File: src/rtl/psa_shift_pipe_pkg.sv
// -----------------------------------------------------------------------------
// psa_shift_pkg
// Shared types and constants for the psa_shift_pipe arithmetic/shift unit.
//   - op_e          : operation select encoding
//   - SAT_*         : lane saturation patterns (MSB bit and fill bit)
//   - s1_payload_t  : what stage 1 hands to stage 2
// The payload struct is sized by PSA_WIDTH / PSA_LANE. The top-level WIDTH and
// LANE parameters default to these values and must be kept equal to them.
// -----------------------------------------------------------------------------
package psa_shift_pkg;

  localparam int PSA_WIDTH  = 16;
  localparam int PSA_LANE   = 4;
  localparam int PSA_NLANES = PSA_WIDTH / PSA_LANE;

  typedef enum logic [2:0] {
    OP_ADD   = 3'b000,
    OP_SUB   = 3'b001,
    OP_PADD  = 3'b010,
    OP_PADDS = 3'b011,
    OP_SLL   = 3'b100,
    OP_SRA   = 3'b101,
    OP_ROR   = 3'b110,
    OP_ILL   = 3'b111
  } op_e;

  // Positive lane overflow clamps to 0111..1, negative to 1000..0.
  localparam logic SAT_POS_MSB  = 1'b0;
  localparam logic SAT_POS_FILL = 1'b1;
  localparam logic SAT_NEG_MSB  = 1'b1;
  localparam logic SAT_NEG_FILL = 1'b0;

  // lane_ovf doubles as the full-width overflow carrier for ADD/SUB: bit 0
  // holds the signed overflow and the other bits stay zero, so stage 2 can
  // form ovfl as a plain OR for every operation.
  typedef struct packed {
    logic [PSA_WIDTH-1:0]  raw;
    logic [PSA_NLANES-1:0] lane_ovf;
    logic [PSA_NLANES-1:0] lane_neg;
    op_e                   op;
  } s1_payload_t;

endpackage

File: src/rtl/psa_shift_pipe_if.sv
// -----------------------------------------------------------------------------
// psa_shift_pipe_if
// Operand-issue and result-writeback bundle of psa_shift_pipe.
//   master : producer/consumer side (drives operands, out_ready)
//   slave  : the unit (drives in_ready, result and flags)
// Handshake: a transfer happens on a rising clk edge where valid & ready are
// both 1. A valid source holds its payload stable until that edge; ready may
// depend combinationally on the consumer's ready but never on valid. While
// out_valid & ~out_ready, result and all flags are frozen.
// -----------------------------------------------------------------------------
interface psa_shift_pipe_if #(
  parameter int WIDTH = 16
);
  logic             in_valid;
  logic             in_ready;
  logic [WIDTH-1:0] a;
  logic [WIDTH-1:0] b;
  logic [2:0]       op;
  logic             out_valid;
  logic             out_ready;
  logic [WIDTH-1:0] result;
  logic             ovfl;
  logic             zero;
  logic             neg;
  logic             err;

  modport master (
    output in_valid, a, b, op, out_ready,
    input  in_ready, out_valid, result, ovfl, zero, neg, err
  );

  modport slave (
    input  in_valid, a, b, op, out_ready,
    output in_ready, out_valid, result, ovfl, zero, neg, err
  );
endinterface

File: src/rtl/psa_shift_pipe_lane_adder.sv
// -----------------------------------------------------------------------------
// lane_adder
// LANE-bit wrapping adder for one partition of the packed add.
//   i_a, i_b  : lane operands (two's complement)
//   o_sum     : i_a + i_b mod 2^LANE
//   o_ovf     : signed overflow of this lane
//   o_ovf_neg : 1 when the overflow went negative (only meaningful with o_ovf)
// -----------------------------------------------------------------------------
module lane_adder #(
  parameter int LANE = 4
) (
  input  logic [LANE-1:0] i_a,
  input  logic [LANE-1:0] i_b,
  output logic [LANE-1:0] o_sum,
  output logic            o_ovf,
  output logic            o_ovf_neg
);
  logic [LANE-1:0] w_sum;

  assign w_sum = i_a + i_b;
  assign o_sum = w_sum;
  // Overflow only when both operands share a sign and the sum flips it; the
  // direction of the overflow is then the operands' common sign.
  assign o_ovf     = (i_a[LANE-1] == i_b[LANE-1]) && (w_sum[LANE-1] != i_a[LANE-1]);
  assign o_ovf_neg = o_ovf & i_a[LANE-1];
endmodule

File: src/rtl/psa_shift_pipe.sv
// -----------------------------------------------------------------------------
// psa_shift_pipe
// Two-stage pipelined add/sub, partitioned lane add (wrapping or saturating)
// and SLL/SRA/ROR shift unit, with a saturating count of delivered overflows.
//   clk      : clock, all state on rising edge
//   rst      : synchronous active-high reset
//   bus      : psa_shift_pipe_if.slave (operand issue + result writeback)
//   clr_cnt  : synchronous clear of ovf_cnt (wins over an increment)
//   ovf_cnt  : saturating count of result handshakes with ovfl=1
// Stage 1 computes the raw result and overflow vectors; stage 2 applies lane
// saturation and registers the result with its flags.
// -----------------------------------------------------------------------------
module psa_shift_pipe
  import psa_shift_pkg::*;
#(
  parameter int WIDTH = PSA_WIDTH,
  parameter int LANE  = PSA_LANE,
  parameter int CNT_W = 8
) (
  input  logic             clk,
  input  logic             rst,
  input  logic             clr_cnt,
  output logic [CNT_W-1:0] ovf_cnt,
  psa_shift_pipe_if.slave  bus
);
  localparam int NLANES = WIDTH / LANE;
  localparam int AW     = $clog2(WIDTH);
  localparam logic [LANE-1:0]  LANE_SAT_POS = {SAT_POS_MSB, {(LANE-1){SAT_POS_FILL}}};
  localparam logic [LANE-1:0]  LANE_SAT_NEG = {SAT_NEG_MSB, {(LANE-1){SAT_NEG_FILL}}};
  localparam logic [CNT_W-1:0] CNT_MAX      = '1;

  // ---------------------------------------------------------------------------
  // Pipeline enables: the ready path is combinational back to the input so a
  // full pipe can shift in the same cycle the consumer takes a result.
  // ---------------------------------------------------------------------------
  logic r_s1_valid;
  logic r_out_valid;
  logic w_s2_en;
  logic w_s1_en;
  logic w_out_fire;

  assign w_s2_en    = ~r_out_valid | bus.out_ready;
  assign w_s1_en    = ~r_s1_valid | w_s2_en;
  assign w_out_fire = r_out_valid & bus.out_ready;

  // ---------------------------------------------------------------------------
  // Stage 1 datapath
  // ---------------------------------------------------------------------------
  op_e              w_op;
  logic [AW-1:0]    w_amt;
  logic [WIDTH-1:0] w_add;
  logic [WIDTH-1:0] w_sub;
  logic             w_add_ovf;
  logic             w_sub_ovf;
  logic [WIDTH-1:0] w_sll;
  logic [WIDTH-1:0] w_sra;
  logic [WIDTH-1:0] w_ror;
  logic [WIDTH-1:0] w_lane_sum;
  logic [NLANES-1:0] w_lane_ovf;
  logic [NLANES-1:0] w_lane_neg;
  s1_payload_t      w_s1_next;

  assign w_op  = op_e'(bus.op);
  assign w_amt = bus.b[AW-1:0];

  assign w_add = bus.a + bus.b;
  assign w_sub = bus.a + ~bus.b + WIDTH'(1);
  assign w_add_ovf = (bus.a[WIDTH-1] == bus.b[WIDTH-1]) && (w_add[WIDTH-1] != bus.a[WIDTH-1]);
  assign w_sub_ovf = (bus.a[WIDTH-1] != bus.b[WIDTH-1]) && (w_sub[WIDTH-1] != bus.a[WIDTH-1]);

  assign w_sll = bus.a << w_amt;
  assign w_sra = $signed(bus.a) >>> w_amt;

  // Rotate right: output bit i comes from input bit (i + amt) mod WIDTH; the
  // AW-bit index wraps naturally because WIDTH is a power of two.
  always_comb begin
    w_ror = '0;
    for (int i = 0; i < WIDTH; i++) begin
      w_ror[i] = bus.a[w_amt + AW'(i)];
    end
  end

  for (genvar g = 0; g < NLANES; g++) begin : g_lane
    lane_adder #(
      .LANE (LANE)
    ) u_lane_adder (
      .i_a       (bus.a[g*LANE +: LANE]),
      .i_b       (bus.b[g*LANE +: LANE]),
      .o_sum     (w_lane_sum[g*LANE +: LANE]),
      .o_ovf     (w_lane_ovf[g]),
      .o_ovf_neg (w_lane_neg[g])
    );
  end

  always_comb begin
    w_s1_next    = '0;
    w_s1_next.op = w_op;
    case (w_op)
      OP_ADD: begin
        w_s1_next.raw         = w_add;
        w_s1_next.lane_ovf[0] = w_add_ovf;
      end
      OP_SUB: begin
        w_s1_next.raw         = w_sub;
        w_s1_next.lane_ovf[0] = w_sub_ovf;
      end
      OP_PADD, OP_PADDS: begin
        w_s1_next.raw      = w_lane_sum;
        w_s1_next.lane_ovf = w_lane_ovf;
        w_s1_next.lane_neg = w_lane_neg;
      end
      OP_SLL:  w_s1_next.raw = w_sll;
      OP_SRA:  w_s1_next.raw = w_sra;
      OP_ROR:  w_s1_next.raw = w_ror;
      default: w_s1_next.raw = '0;
    endcase
  end

  // ---------------------------------------------------------------------------
  // Stage 1 register
  // ---------------------------------------------------------------------------
  s1_payload_t r_s1;

  always_ff @(posedge clk) begin
    if (rst) begin
      r_s1_valid <= 1'b0;
      r_s1       <= '0;
    end else if (w_s1_en) begin
      r_s1_valid <= bus.in_valid;
      if (bus.in_valid) begin
        r_s1 <= w_s1_next;
      end
    end
  end

  // ---------------------------------------------------------------------------
  // Stage 2: saturation and flags
  // ---------------------------------------------------------------------------
  logic [WIDTH-1:0] w_s2_result;
  logic             w_s2_ovfl;
  logic             w_s2_err;

  always_comb begin
    w_s2_result = r_s1.raw;
    if (r_s1.op == OP_PADDS) begin
      for (int l = 0; l < NLANES; l++) begin
        if (r_s1.lane_ovf[l]) begin
          w_s2_result[l*LANE +: LANE] = r_s1.lane_neg[l] ? LANE_SAT_NEG : LANE_SAT_POS;
        end
      end
    end
  end

  assign w_s2_ovfl = |r_s1.lane_ovf;
  assign w_s2_err  = (r_s1.op == OP_ILL);

  logic [WIDTH-1:0] r_result;
  logic             r_ovfl;
  logic             r_zero;
  logic             r_neg;
  logic             r_err;

  always_ff @(posedge clk) begin
    if (rst) begin
      r_out_valid <= 1'b0;
      r_result    <= '0;
      r_ovfl      <= 1'b0;
      r_zero      <= 1'b0;
      r_neg       <= 1'b0;
      r_err       <= 1'b0;
    end else if (w_s2_en) begin
      r_out_valid <= r_s1_valid;
      if (r_s1_valid) begin
        r_result <= w_s2_result;
        r_ovfl   <= w_s2_ovfl;
        r_zero   <= (w_s2_result == '0);
        r_neg    <= w_s2_result[WIDTH-1];
        r_err    <= w_s2_err;
      end
    end
  end

  // ---------------------------------------------------------------------------
  // Overflow event counter
  // ---------------------------------------------------------------------------
  logic [CNT_W-1:0] r_ovf_cnt;

  always_ff @(posedge clk) begin
    if (rst) begin
      r_ovf_cnt <= '0;
    end else if (clr_cnt) begin
      r_ovf_cnt <= '0;
    end else if (w_out_fire && r_ovfl && (r_ovf_cnt != CNT_MAX)) begin
      r_ovf_cnt <= r_ovf_cnt + CNT_W'(1);
    end
  end

  // ---------------------------------------------------------------------------
  // Outputs
  // ---------------------------------------------------------------------------
  assign bus.in_ready  = w_s1_en;
  assign bus.out_valid = r_out_valid;
  assign bus.result    = r_result;
  assign bus.ovfl      = r_ovfl;
  assign bus.zero      = r_zero;
  assign bus.neg       = r_neg;
  assign bus.err       = r_err;
  assign ovf_cnt       = r_ovf_cnt;

endmodule

File: src/flat_wrapper.sv
// flat-port wrapper written by rule: the top's interface ports become plain ports
module psa_shift_pipe_flat import psa_shift_pkg::*;
#(
  parameter int WIDTH = PSA_WIDTH,
  parameter int LANE  = PSA_LANE,
  parameter int CNT_W = 8
)
  (clk, rst, clr_cnt, ovf_cnt, bus_in_valid, bus_a, bus_b, bus_op, bus_out_ready, bus_in_ready, bus_out_valid, bus_result, bus_ovfl, bus_zero, bus_neg, bus_err);
  psa_shift_pipe_if #(.WIDTH(WIDTH)) bus_i ();
  input  logic clk;
  input  logic rst;
  input  logic clr_cnt;
  output logic [CNT_W-1:0] ovf_cnt;
  input wire logic [$bits(bus_i.in_valid)-1:0] bus_in_valid;
  input wire logic [$bits(bus_i.a)-1:0] bus_a;
  input wire logic [$bits(bus_i.b)-1:0] bus_b;
  input wire logic [$bits(bus_i.op)-1:0] bus_op;
  input wire logic [$bits(bus_i.out_ready)-1:0] bus_out_ready;
  output wire logic [$bits(bus_i.in_ready)-1:0] bus_in_ready;
  output wire logic [$bits(bus_i.out_valid)-1:0] bus_out_valid;
  output wire logic [$bits(bus_i.result)-1:0] bus_result;
  output wire logic [$bits(bus_i.ovfl)-1:0] bus_ovfl;
  output wire logic [$bits(bus_i.zero)-1:0] bus_zero;
  output wire logic [$bits(bus_i.neg)-1:0] bus_neg;
  output wire logic [$bits(bus_i.err)-1:0] bus_err;
  assign bus_i.in_valid = bus_in_valid;
  assign bus_i.a = bus_a;
  assign bus_i.b = bus_b;
  assign bus_i.op = bus_op;
  assign bus_i.out_ready = bus_out_ready;
  assign bus_in_ready = bus_i.in_ready;
  assign bus_out_valid = bus_i.out_valid;
  assign bus_result = bus_i.result;
  assign bus_ovfl = bus_i.ovfl;
  assign bus_zero = bus_i.zero;
  assign bus_neg = bus_i.neg;
  assign bus_err = bus_i.err;
  psa_shift_pipe #(.WIDTH(WIDTH), .LANE(LANE), .CNT_W(CNT_W)) u_core (.clk(clk), .rst(rst), .clr_cnt(clr_cnt), .ovf_cnt(ovf_cnt), .bus(bus_i));
endmodule
File: config.mk
export PLATFORM = ihp-sg13g2
export DESIGN_NAME = psa_shift_pipe_flat
export DESIGN_NICKNAME = d
export VERILOG_FILES = /design/src/rtl/psa_shift_pipe_pkg.sv /design/src/rtl/psa_shift_pipe_if.sv /design/src/rtl/psa_shift_pipe_lane_adder.sv /design/src/rtl/psa_shift_pipe.sv /design/src/flat_wrapper.sv
export SDC_FILE = /design/constraint.sdc
export NUM_CORES = 1
export LEC_CHECK = 0
export BUFFER_PORTS_ARGS = -buffer_cell sg13g2_buf_2
export CORE_AREA = 20 20 168 171
export CTS_CLUSTER_DIAMETER = 30
export DETAILED_ROUTE_END_ITERATION = 6
export DIE_AREA = 0 0 188 191
export PLACE_DENSITY = 0.73
export RECOVER_POWER = 25
export SYNTH_ARGS = -nofsm -noshare
export SYNTH_HDL_FRONTEND = slang
export SYNTH_SLANG_ARGS = --single-unit
export TNS_END_PERCENT = 30
File: constraint.sdc
create_clock -name clk -period 1.86 [get_ports clk]
set_input_delay 0.186 -clock clk [delete_from_list [all_inputs] [get_ports clk]]
set_output_delay 0.186 -clock clk [all_outputs]
set_load 0.01 [all_outputs]
==> results.py, run 1 <==
metrics = {
    "worst_setup_path": {
        "critPathMaxFanout": 8,
        "cpMostUsedCell": "buf_2",
        "worstPathArrival_ps": 1770,
        "cp_slowest_cell": "a221oi_1",
        "r2r-start": "u_core.r_s1[0]",
        "ff2ff_path_depth": 9,
        "start_kind": "input port",
        "required_ps": 1920,
        "cp-endpoint": "u_core.r_s1[17]",
        "crit_chain": "buf_2 -> buf_2 -> buf_2 -> buf_2 -> buf_2 -> a21oi_1 -> inv_1 -> a21oi_1 -> mux2_1 -> mux2_1 -> a22oi_1 -> nand3_1 -> a221oi_1 -> nor2_1",
        "cp-startpoint": "bus_b[0]",
        "end_kind": "flip-flop",
        "rrSetupSlack_ps": 360,
        "critPathKind": "in -> reg",
        "slowest_delay_ps": 170,
        "r2r_end": "u_core.bus.zero",
    },
    "drt": {
        "wire_per_inst_um": 25.3,
        "drt-total-wl_um": 27900,
        "drtIter0Drc": 476,
        "ant_nets": 0,
        "drc_errors": 0,
        "dr_total_vias": 6946,
        "wl_metal4_um": 1630,
        "drtPass1Iterations": 4,
        "avgViaCountPerCell": 6.30,
        "wl_metal2_um": 14200,
        "dr_wl_metal3_um": 12000,
    },
    "grt": {
        "grt_pass1_vias": 6796,
        "antenna_found_initial": 0,
        "track_usage_pct": 10.5,
        "grt_max_degree": 9,
        "grt_pass1_wl_um": 44000,
        "overflow": 0,
    },
    "status": {
        "outcome": "complete, no violations",
    },
    "synth": {
        "seq_area_frac_synth_pct": 23.6,
        "synth.largest_area_cell": "dfrbpq_1",
        "yosys_warnings": 1,
        "syn_inst": 941,
        "ys_top_cells_by_area": "dfrbpq_1 24%, mux2_1 8.7%, a21oi_1 8.6%, nor2_1 7.5%, o21ai_1 7.4%",
        "yosysTopAreaCellShare_pct": 23.6,
        "synthFlopType": "dfrbpq_1",
        "synth.most_common_cell": "nor2_1",
        "ys_types": 35,
        "syn-cell-area_um2": 11600,
        "yosys-top-cells-count": "121 x nor2_1, 110 x a21oi_1, 95 x o21ai_1, 87 x nand2_1, 68 x buf_1",
        "avgSynthCellArea_um2": 12.4,
        "synth-seq-cells": 56,
    },
    "sta": {
        "rsz0062_at_grt": "false",
        "report.final.slew_viol_count": 0,
        "period_share_pct": 92.1,
        "fmax_mhz": 584,
        "fin_tns_setup_ps": 0,
        "maxSlewHeadroom_pct": 88.3,
        "finalSetupViolCount": 0,
        "tightest_slew_ps": 293,
        "finalClockSkew_ps": 5.70,
        "min_period_ps": 1710,
        "drv_fanout": 0,
        "hold_viol": 0,
    },
    "pwr": {
        "finalPower_mw": 3.32,
        "leakagePower_nw": 592,
        "power_per_cell_area_nw_per_um2": 257,
        "ir_worst_vdd_uv": 5120,
    },
    "floorplan": {
        "ios": 70,
        "start_util_pct": 53.4,
        "fp.dieW_um": 188,
        "rows": 39,
        "tap_cells": 0,
        "core-area_um2": 21800,
        "dieArea_um2": 35900,
        "die_h_um": 191,
    },
    "clock_tree": {
        "cts_buffer_depth": 2,
        "cts_tree": "built",
        "cts_hold_buf": 0,
        "numCtsBuffers": 9,
        "insertion_delay_ps": 180,
        "post-cts-setup-buffer-count": 0,
        "cts.clk_slew.worst_paths_ps": 30,
        "cts-root-buf": "buf_8",
        "cts_num_sinks": 56,
        "cts.htree.levels": 3,
        "cts_resized": 0,
    },
    "placed_design": {
        "dp_cells": 1094,
        "gp_congestion": 0.564,
        "port_buffers": 69,
        "hpwl_um": 23600,
    },
    "hold_path": {
        "holdCritPathClass": "in -> reg",
    },
    "cells_and_area": {
        "post_route_cells_drive_above_1_share_pct": 7.89,
        "nFillCells": 1326,
        "synthToLayoutAreaGrowth_pct": 10.9,
        "layout.nets": 1145,
        "antenna_cells": 0,
        "final-instance-count-excl-fill": 1103,
    },
    "job": {
        "drv_cap": 0,
    },
}
[state kept, by name, indices dropped and copies added, names as in the netlist]
| signal | cells |
|---|---|
| u_core.bus.neg | 1 |
| u_core.r_s1_valid | 1 |
| u_core.r_s1 | 27 |
| u_core.bus.result | 15 |
| u_core.bus.err | 1 |
| u_core.bus.ovfl | 1 |
| u_core.ovf_cnt | 8 |
| u_core.bus.out_valid | 1 |
| u_core.bus.zero | 1 |
[power by group]
group / internal (mW) / switching, mW / total (mW)
clock: 0.356 / 0.269 / 0.626
combinational: 0.401 / 0.568 / 0.969
sequential: 1.70 / 0.0275 / 1.73
[worst min-delay path by stage]
| stage | start | end | slack, ps | depth (start not counted) |
|---|---|---|---|---|
| 6_report | bus_in_valid | u_core.r_s1_valid | 190 | 3 |
| 5_1_grt | bus_in_valid | u_core.r_s1_valid | 190 | 3 |
| 4_1_cts | bus_in_valid | u_core.r_s1_valid | 180 | 3 |
| 3_5_place_dp | u_core.bus.err | u_core.bus.err | 290 | 2 |
| 3_3_place_gp | u_core.bus.err | u_core.bus.err | 290 | 2 |
| 2_1_floorplan | u_core.r_s1[0] | u_core.r_s1[0] | 290 | 2 |
[layout by cell type, fill, tap and decap left out, drive strengths merged]
cell,instances
buf,198
nor2,124
a21oi,117
o21ai,95
nand2,87
mux2,56
dfrbpq,56
tiehi,56
inv,40
xnor2,32
nor3,31
a221oi,27
and2,25
nor2b,23
nand3,22
a22oi,22
xor2,21
nand2b,15
a21o,13
or2,8
and3,8
nor4,8
mux4,7
nand4,5
nand3b,4
and4,2
or3,1
[kinds of logic (layout without fill, tap and decap cells)]
kind of cell / after synthesis / count (layout) / share of synthesized area (%)
and+or+nand+nor: 363 / 363 / 25.8
other: 1 / 56 / 0.0624
DFF: 56 / 56 / 23.6
buffers and inverters: 131 / 238 / 9.21
xor gates and xnor gates: 53 / 53 / 6.61
AOI/OAI and AO/OA: 274 / 274 / 23.7
muxes: 63 / 63 / 11.0
[metal layers]
metal | vias to the layer above | part of all wire [%] | GRT usage [%]
Metal1 | 3571 | - | -
Metal2 | 3123 | 51 | 27.3
Metal3 | 247 | 43 | 15.8
Metal4 | 5 | 5.8 | 0.189
Metal5 | - | 0.16 | 0
[worst max-delay path, delay by kind of cell]
family                 cells  cell delay [ps]
buffers and inverters      6              660
AO/OA/AOI/OAI              4              460
multiplexers               2              280
AND/OR/NAND/NOR            2              190
[cell type report]
type	instances	area, um^2	share of cell area, %
Inverter	40	220	1.70
Sequential cell	56	2740	21.3
Clock buffer	9	212	1.64
Timing Repair Buffer	189	1510	11.7
Multi-Input combinational cell	753	7820	60.5
Tie cell	56	406	3.15
[through the flow]
stage / hold slack (ps) / setup WS (ps) / cell area, um^2 / util (%)
detailed placement: 289 / -12.4 / 12700 / 58.4
floorplan: 288 / 204 / 12000 / -
global route: 189 / 1.76 / 12900 / 59.2
finish: 190 / 146 / 12900 / 59.2
CTS: 181 / 180 / 12900 / 59.4
global placement: 286 / -2.45 / 12700 / 58.4
No activity file was read; power rests on OpenSTA's default activity.
==> inputs of run 2 (changes only) <==
--- a/config.mk
+++ b/config.mk
@@ -5,11 +5,12 @@
 export SDC_FILE = /design/constraint.sdc
 export NUM_CORES = 1
 export LEC_CHECK = 0
+export ABC_AREA = 1
 export BUFFER_PORTS_ARGS = -buffer_cell sg13g2_buf_2
-export CORE_AREA = 20 20 168 171
+export CORE_AREA = 20 20 162 165
 export CTS_CLUSTER_DIAMETER = 30
 export DETAILED_ROUTE_END_ITERATION = 6
-export DIE_AREA = 0 0 188 191
+export DIE_AREA = 0 0 182 185
 export PLACE_DENSITY = 0.73
 export RECOVER_POWER = 25
 export SYNTH_ARGS = -nofsm -noshare
==> run 2 against run 1 <==
Effect of this change:
- hold slack better by 5.8 ps
- global-route usage up 0.31 points
- worst setup slack lost 120 ps
- synthesized cell count rose by 2.6%
- cell area decreased by 1.7%
- non-clock buffer count rose by 63
- synthesized area down 8.4%
- count of clock-buffer cells in the layout did not move
- register-to-register slack better by 90 ps
- critical path depth increased by 7
- sequential power is essentially flat
- final cell count grew 12%
- critical endpoint is now u_core.r_s1[22]
- largest power group unchanged
==> results.py, run 2 <==
metrics = {
    "sta": {
        "report.final.slew_viol_count": 0,
        "finalClockSkew_ps": 2.29,
        "period_share_pct": 98.8,
        "fmax_mhz": 544,
        "hold_viol": 0,
        "tightest_slew_ps": 465,
        "fin_tns_setup_ps": 0,
        "drv_fanout": 0,
        "maxSlewHeadroom_pct": 81.5,
        "finalSetupViolCount": 0,
        "whs_ps": 196,
        "rsz0062_at_grt": "true",
        "min_period_ps": 1840,
    },
    "clock_tree": {
        "cts.htree.levels": 3,
        "cts_tree": "built",
        "cts_num_sinks": 56,
        "cts-root-buf": "buf_8",
        "insertion_delay_ps": 170,
        "cts_hold_buf": 0,
        "numCtsBuffers": 9,
        "cts.clk_slew.worst_paths_ps": 30,
        "cts_buffer_depth": 2,
    },
    "drt": {
        "avgViaCountPerCell": 5.93,
        "drt-total-wl_um": 27400,
        "drtPass1Iterations": 5,
        "drc_errors": 0,
        "dr_total_vias": 7297,
        "ant_nets": 0,
        "wire_per_inst_um": 22.3,
        "drtIter0Drc": 528,
    },
    "grt": {
        "track_usage_pct": 10.8,
        "grt_pass1_wl_um": 42400,
        "grt_max_degree": 9,
        "overflow": 0,
        "grt_pass1_vias": 6923,
        "antenna_found_initial": 0,
    },
    "worst_setup_path": {
        "start_kind": "input port",
        "ff2ff_path_depth": 12,
        "cpMostUsedCell": "nand2_1",
        "end_kind": "flip-flop",
        "worstPathArrival_ps": 1890,
        "critPathMaxFanout": 3,
        "crit_chain": "buf_16 -> xnor2_1 -> nor2_2 -> a21oi_2 -> a21oi_2 -> nor2_2 -> o21ai_1 -> nand3_1 -> inv_2 -> o21ai_1 -> nand2b_2 -> buf_1 -> buf_1 -> nand2_1 -> nand2_1 -> nand2_1 -> nand2_1 -> o21ai_1 -> a21oi_1 -> nor2b_1 -> a21oi_1",
        "cp_slowest_cell": "xnor2_1",
        "critPathKind": "in -> reg",
        "required_ps": 1910,
        "slowest_delay_ps": 140,
    },
    "synth": {
        "synth-seq-cells": 56,
        "seq_area_frac_synth_pct": 25.7,
        "ys_types": 32,
        "synth.largest_area_cell": "dfrbpq_1",
        "synth.most_common_cell": "nand2_1",
        "synth-compound-area-share_pct": 23.7,
        "synth_comb_area_leader": "simple AND/OR/NAND/NOR gates",
        "yosys-top-cells-count": "160 x nand2_1, 133 x a21oi_1, 107 x nor2_1, 107 x o21ai_1, 106 x inv_1",
        "yosysTopAreaCellShare_pct": 25.7,
        "synth-xor-area-share_pct": 2.59,
        "avgSynthCellArea_um2": 11.0,
        "ys_top_cells_by_area": "dfrbpq_1 26%, a21oi_1 11%, nand2_1 11%, o21ai_1 9.1%, nor2_1 7.3%",
        "syn_inst": 965,
        "synthMuxAreaShare_pct": 0.681,
        "syn-cell-area_um2": 10700,
        "yosys.area_share.simple_pct": 35.4,
        "synthFlopType": "dfrbpq_1",
        "yosys_warnings": 1,
    },
    "floorplan": {
        "core-area_um2": 19800,
        "tap_cells": 0,
        "dieArea_um2": 33700,
        "die_h_um": 185,
        "rows": 37,
        "ios": 70,
        "start_util_pct": 53.8,
        "fp.dieW_um": 182,
    },
    "job": {
        "drv_cap": 0,
    },
    "cells_and_area": {
        "design_area_um2": 12700,
        "final_cell_mix": "183 x buf_1, 158 x nand2_1, 131 x a21oi_1, 107 x nor2_1, 107 x o21ai_1",
        "largest_reg_flops": 27,
        "layout.nets": 1273,
        "final_common_cell": "buf_1",
        "antenna_cells": 0,
        "final-instance-count-excl-fill": 1231,
        "post_route_cells_drive_above_1_share_pct": 9.59,
        "regMostFlops": "u_core.r_s1",
        "synthToLayoutAreaGrowth_pct": 19.1,
        "nFillCells": 1202,
    },
    "hold_path": {
        "holdCritPathClass": "in -> reg",
        "min_delay_path_depth": 2,
    },
    "placed_design": {
        "port_buffers": 69,
        "gp_congestion": 0.533,
        "hpwl_um": 23600,
        "placed_area_um2": 12400,
        "dp_cells": 1215,
    },
    "status": {
        "outcome": "complete, no violations",
    },
    "pwr": {
        "ir_worst_vdd_uv": 8830,
        "power_per_cell_area_nw_per_um2": 257,
        "finalPower_mw": 3.26,
        "leakagePower_nw": 478,
    },
}
[run 2: cell types whose count changed in the layout (fill, tap and decap cells not counted), moves of 20 or more]
cell,before,now
xor2_1,21,0
nand2_1,87,158
mux2_1,56,4
a21oi_1,110,131
nand3_1,22,51
a221oi_1,27,7
inv_1,39,106
buf_1,123,183
[run 2: layout make-up]
cell class              instances  area (um^2)  share of cell area [%]
clock buffers                   9          212                    1.67
repair buffers                252         2010                    15.8
flip-flops and latches         56         2740                    21.6
multi-input cells             746         6690                    52.7
inverters                     112          624                    4.92
tie cells                      56          406                    3.20
[run 2: per-stage QoR]
step | worst slack (ps) | utilization, %
4_1_cts | 70.4 | 63.5
3_5_place_dp | -111 | 62.4
6_report | 22.5 | 64.1
3_3_place_gp | -51.9 | 62.4
5_1_grt | -79.1 | 64.1
2_1_floorplan | -35.8 | -
[run 2: logic make-up after synthesis]
kind of cell / after synthesis
and+or+nand+nor: 456
AOI/OAI and AO/OA: 267
buffers and inverters: 162
DFF: 56
xor gates and xnor gates: 19
muxes: 4
other: 1
[run 2: power by group]
group / internal [mW] / switching [mW]
logic: 0.337 / 0.553
registers: 1.71 / 0.0281
clock network: 0.356 / 0.270
[run 2: path summary, 6_finish.rpt]
check                                           start               endpoint  slack, ps
worst max-delay path                         bus_a[1]        u_core.r_s1[22]         20
worst min-delay path                              rst        u_core.r_s1[10]        200
worst max register to register      u_core.ovf_cnt[0]      u_core.ovf_cnt[4]        450
worst min register to register  u_core.bus.result[11]  u_core.bus.result[11]        300
[run 2: metal layers]
layer | GRT usage [%] | wire length (um) | vias to the layer above
Metal5 | 0 | 14 | -
Metal4 | 0.0543 | 2330 | 5
Metal3 | 16.2 | 11700 | 353
Metal2 | 28.5 | 13400 | 3232
Metal1 | - | - | 3707
[run 2: worst max-delay path: cells and delay by family]
kind / cells / cell delay [ps]
and+or+nand+nor: 9 / 680
xor gates and xnor gates: 1 / 140
buffers and inverters: 4 / 270
AOI/OAI and AO/OA: 7 / 640
[run 2: repair_timing]
| action | in CTS | in global routing |
|---|---|---|
| setup endpoints to repair | 0 | 9 |
| setup buffers | 0 | 7 |
| gates resized for setup | 0 | 12 |
==> inputs of run 3 (changes only) <==
--- a/config.mk
+++ b/config.mk
@@ -7,10 +7,10 @@
 export LEC_CHECK = 0
 export ABC_AREA = 1
 export BUFFER_PORTS_ARGS = -buffer_cell sg13g2_buf_2
-export CORE_AREA = 20 20 162 165
+export CORE_AREA = 17 17 181 143
 export CTS_CLUSTER_DIAMETER = 30
 export DETAILED_ROUTE_END_ITERATION = 6
-export DIE_AREA = 0 0 182 185
+export DIE_AREA = 0 0 198 160
 export PLACE_DENSITY = 0.73
 export RECOVER_POWER = 25
 export SYNTH_ARGS = -nofsm -noshare
==> run 3 against run 2 <==
Effect of this change:
- non-clock buffer count is 11 higher
- total power up 0.81%
- clock skew is essentially flat
- utilization grew 0.34 points
- register-to-register slack gained 30 ps
- combinational power rose by 2%
- count of clock-buffer cells in the layout unchanged
- cell area up 0.50%
- via count decreased by 1.1%
- sequential power hardly changed
- critical endpoint is now u_core.r_s1[12]
==> results.py, run 3 (synthesized netlist as in run 2, its figures left out) <==
metrics = {
    "placed_design": {
        "gp_congestion": 0.593,
        "placed_area_um2": 12400,
        "post-place-ws_ps": -123,
        "hpwl_um": 24400,
        "port_buffers": 69,
    },
    "drt": {
        "wl_metal4_um": 1280,
        "avgViaCountPerCell": 5.81,
        "drtIter0Drc": 524,
        "dr_total_vias": 7216,
        "drtPass1Iterations": 5,
        "drc_errors": 0,
        "ant_nets": 0,
        "drt-total-wl_um": 28800,
        "wl_metal2_um": 12400,
        "wire_per_inst_um": 23.2,
        "dr_wl_metal3_um": 14900,
    },
    "grt": {
        "grt_pass1_wl_um": 44900,
        "grt_max_degree": 9,
        "overflow": 0,
        "antenna_found_initial": 0,
        "grt_pass1_vias": 7234,
        "track_usage_pct": 12.1,
    },
    "floorplan": {
        "core-area_um2": 19800,
        "ios": 70,
        "fp.dieW_um": 198,
        "rows": 32,
        "tap_cells": 0,
        "dieArea_um2": 31700,
        "start_util_pct": 53.8,
        "die_h_um": 160,
    },
    "hold_path": {
        "min-delay-start": "rst",
        "holdPathEnd": "u_core.bus.result[7]",
        "min_delay_path_depth": 2,
        "holdCritPathClass": "in -> reg",
    },
    "worst_setup_path": {
        "cp_slowest_cell": "nand4_1",
        "critPathMaxFanout": 3,
        "slowest_delay_ps": 140,
        "r2r_end": "u_core.r_s1[3]",
        "worstPathArrival_ps": 1850,
        "required_ps": 1920,
        "start_kind": "input port",
        "end_kind": "flip-flop",
        "ff2ff_path_depth": 9,
        "crit_chain": "buf_16 -> xnor2_1 -> nor2_2 -> buf_1 -> buf_1 -> buf_1 -> buf_1 -> buf_1 -> buf_1 -> buf_1 -> buf_1 -> buf_1 -> buf_1 -> buf_1 -> buf_1 -> buf_1 -> buf_1 -> nand3b_1 -> nand4_1 -> a21oi_1 -> a21oi_1",
        "cp-startpoint": "bus_a[1]",
        "cpMostUsedCell": "buf_1",
        "r2r-start": "u_core.bus.out_valid",
        "critPathKind": "in -> reg",
        "rrSetupSlack_ps": 480,
    },
    "clock_tree": {
        "cts_num_sinks": 56,
        "cts_hold_buf": 0,
        "cts.htree.levels": 3,
        "cts-root-buf": "buf_8",
        "numCtsBuffers": 9,
        "insertion_delay_ps": 180,
        "cts_tree": "built",
        "cts.clk_slew.worst_paths_ps": 30,
        "cts_buffer_depth": 2,
    },
    "cells_and_area": {
        "regMostFlops": "u_core.r_s1",
        "final_common_cell": "buf_1",
        "design_area_um2": 12800,
        "multi_input_area_um2": 6680,
        "regArea_um2": 2740,
        "synthToLayoutAreaGrowth_pct": 19.7,
        "post_route_cells_drive_above_1_share_pct": 9.18,
        "final_cell_mix": "198 x buf_1, 156 x nand2_1, 132 x a21oi_1, 107 x nor2_1, 107 x o21ai_1",
        "largest_reg_flops": 27,
        "layout.nets": 1284,
        "antenna_cells": 0,
        "nFillCells": 1201,
    },
    "pwr": {
        "power_per_cell_area_nw_per_um2": 257,
        "leakagePower_nw": 475,
        "ir_worst_vdd_uv": 5590,
    },
    "sta": {
        "finalSetupViolCount": 0,
        "maxSlewHeadroom_pct": 87.2,
        "fin_tns_setup_ps": 0,
        "layout_setup_ws_ps": 69.3,
        "hold_viol": 0,
        "finalClockSkew_ps": 2.32,
        "tightest_slew_ps": 321,
        "drv_fanout": 0,
        "rsz0062_at_grt": "true",
        "report.final.slew_viol_count": 0,
        "fmax_mhz": 558,
        "period_share_pct": 96.3,
        "min_period_ps": 1790,
    },
    "status": {
        "outcome": "complete, no violations",
    },
    "job": {
        "drv_cap": 0,
    },
}
-- run 3: changes by cell type in the layout (fill, tap and decap cells not counted) --
cell     previous run  this run
a21oi_1           131       132
a21oi_2             4         3
buf_1             183       198
buf_2              66        62
nand2_1           158       156
nand2_2            19        21
nor4_1             10        11
nor4_2              3         2
-- run 3: power by group --
part | internal (mW) | total, mW | switching (mW)
sequential | 1.71 | 1.74 | 0.0296
combinational | 0.335 | 0.906 | 0.571
clock | 0.356 | 0.635 | 0.279
-- run 3: repair_timing --
| action | CTS | global route |
|---|---|---|
| gates resized for setup | 0 | 12 |
| setup buffers | 0 | 17 |
| setup endpoints to repair | 0 | 9 |
-- run 3: critical path, delay by kind of cell --
family                    cells  cell delay (ps)
xor gates and xnor gates      1              130
buffers and inverters        15             1040
AOI/OAI and AO/OA             2              180
and+or+nand+nor               3              320
-- run 3: layout make-up --
type,instances,area share (%)
clock buffer,9,1.66
inverter,112,4.89
multi-input combinational,746,52.4
sequential,56,21.5
tie,56,3.19
timing repair buffer,263,16.3
-- run 3: per-layer routing --
| layer | track usage, % | up-vias | part of all wire (%) |
|---|---|---|---|
| Metal1 | - | 3729 | - |
| Metal2 | 25.1 | 3217 | 43 |
| Metal3 | 23.0 | 257 | 52 |
| Metal4 | 0.208 | 13 | 4.5 |
| Metal5 | 0.0995 | - | 0.52 |
-- run 3: worst max path at each step --
stage | end | cells past startpoint
2_1_floorplan | u_core.r_s1[7] | 21
5_1_grt | u_core.r_s1[12] | 21
3_3_place_gp | u_core.r_s1[26] | 28
3_5_place_dp | u_core.r_s1[26] | 28
4_1_cts | u_core.r_s1[26] | 28
6_report | u_core.r_s1[12] | 21
-- run 3: stage by stage --
step                      hold slack, ps  power (mW)  utilization (%)  cells
final                                184        3.28             64.4   1242
after global routing                 186        3.44             64.4   1242
after CTS                            182        3.25             63.5   1226
after detailed placement             297        2.61             62.4   1217
after global placement               294        2.60             62.4   1217
after floorplan                      289        2.32                -   1020
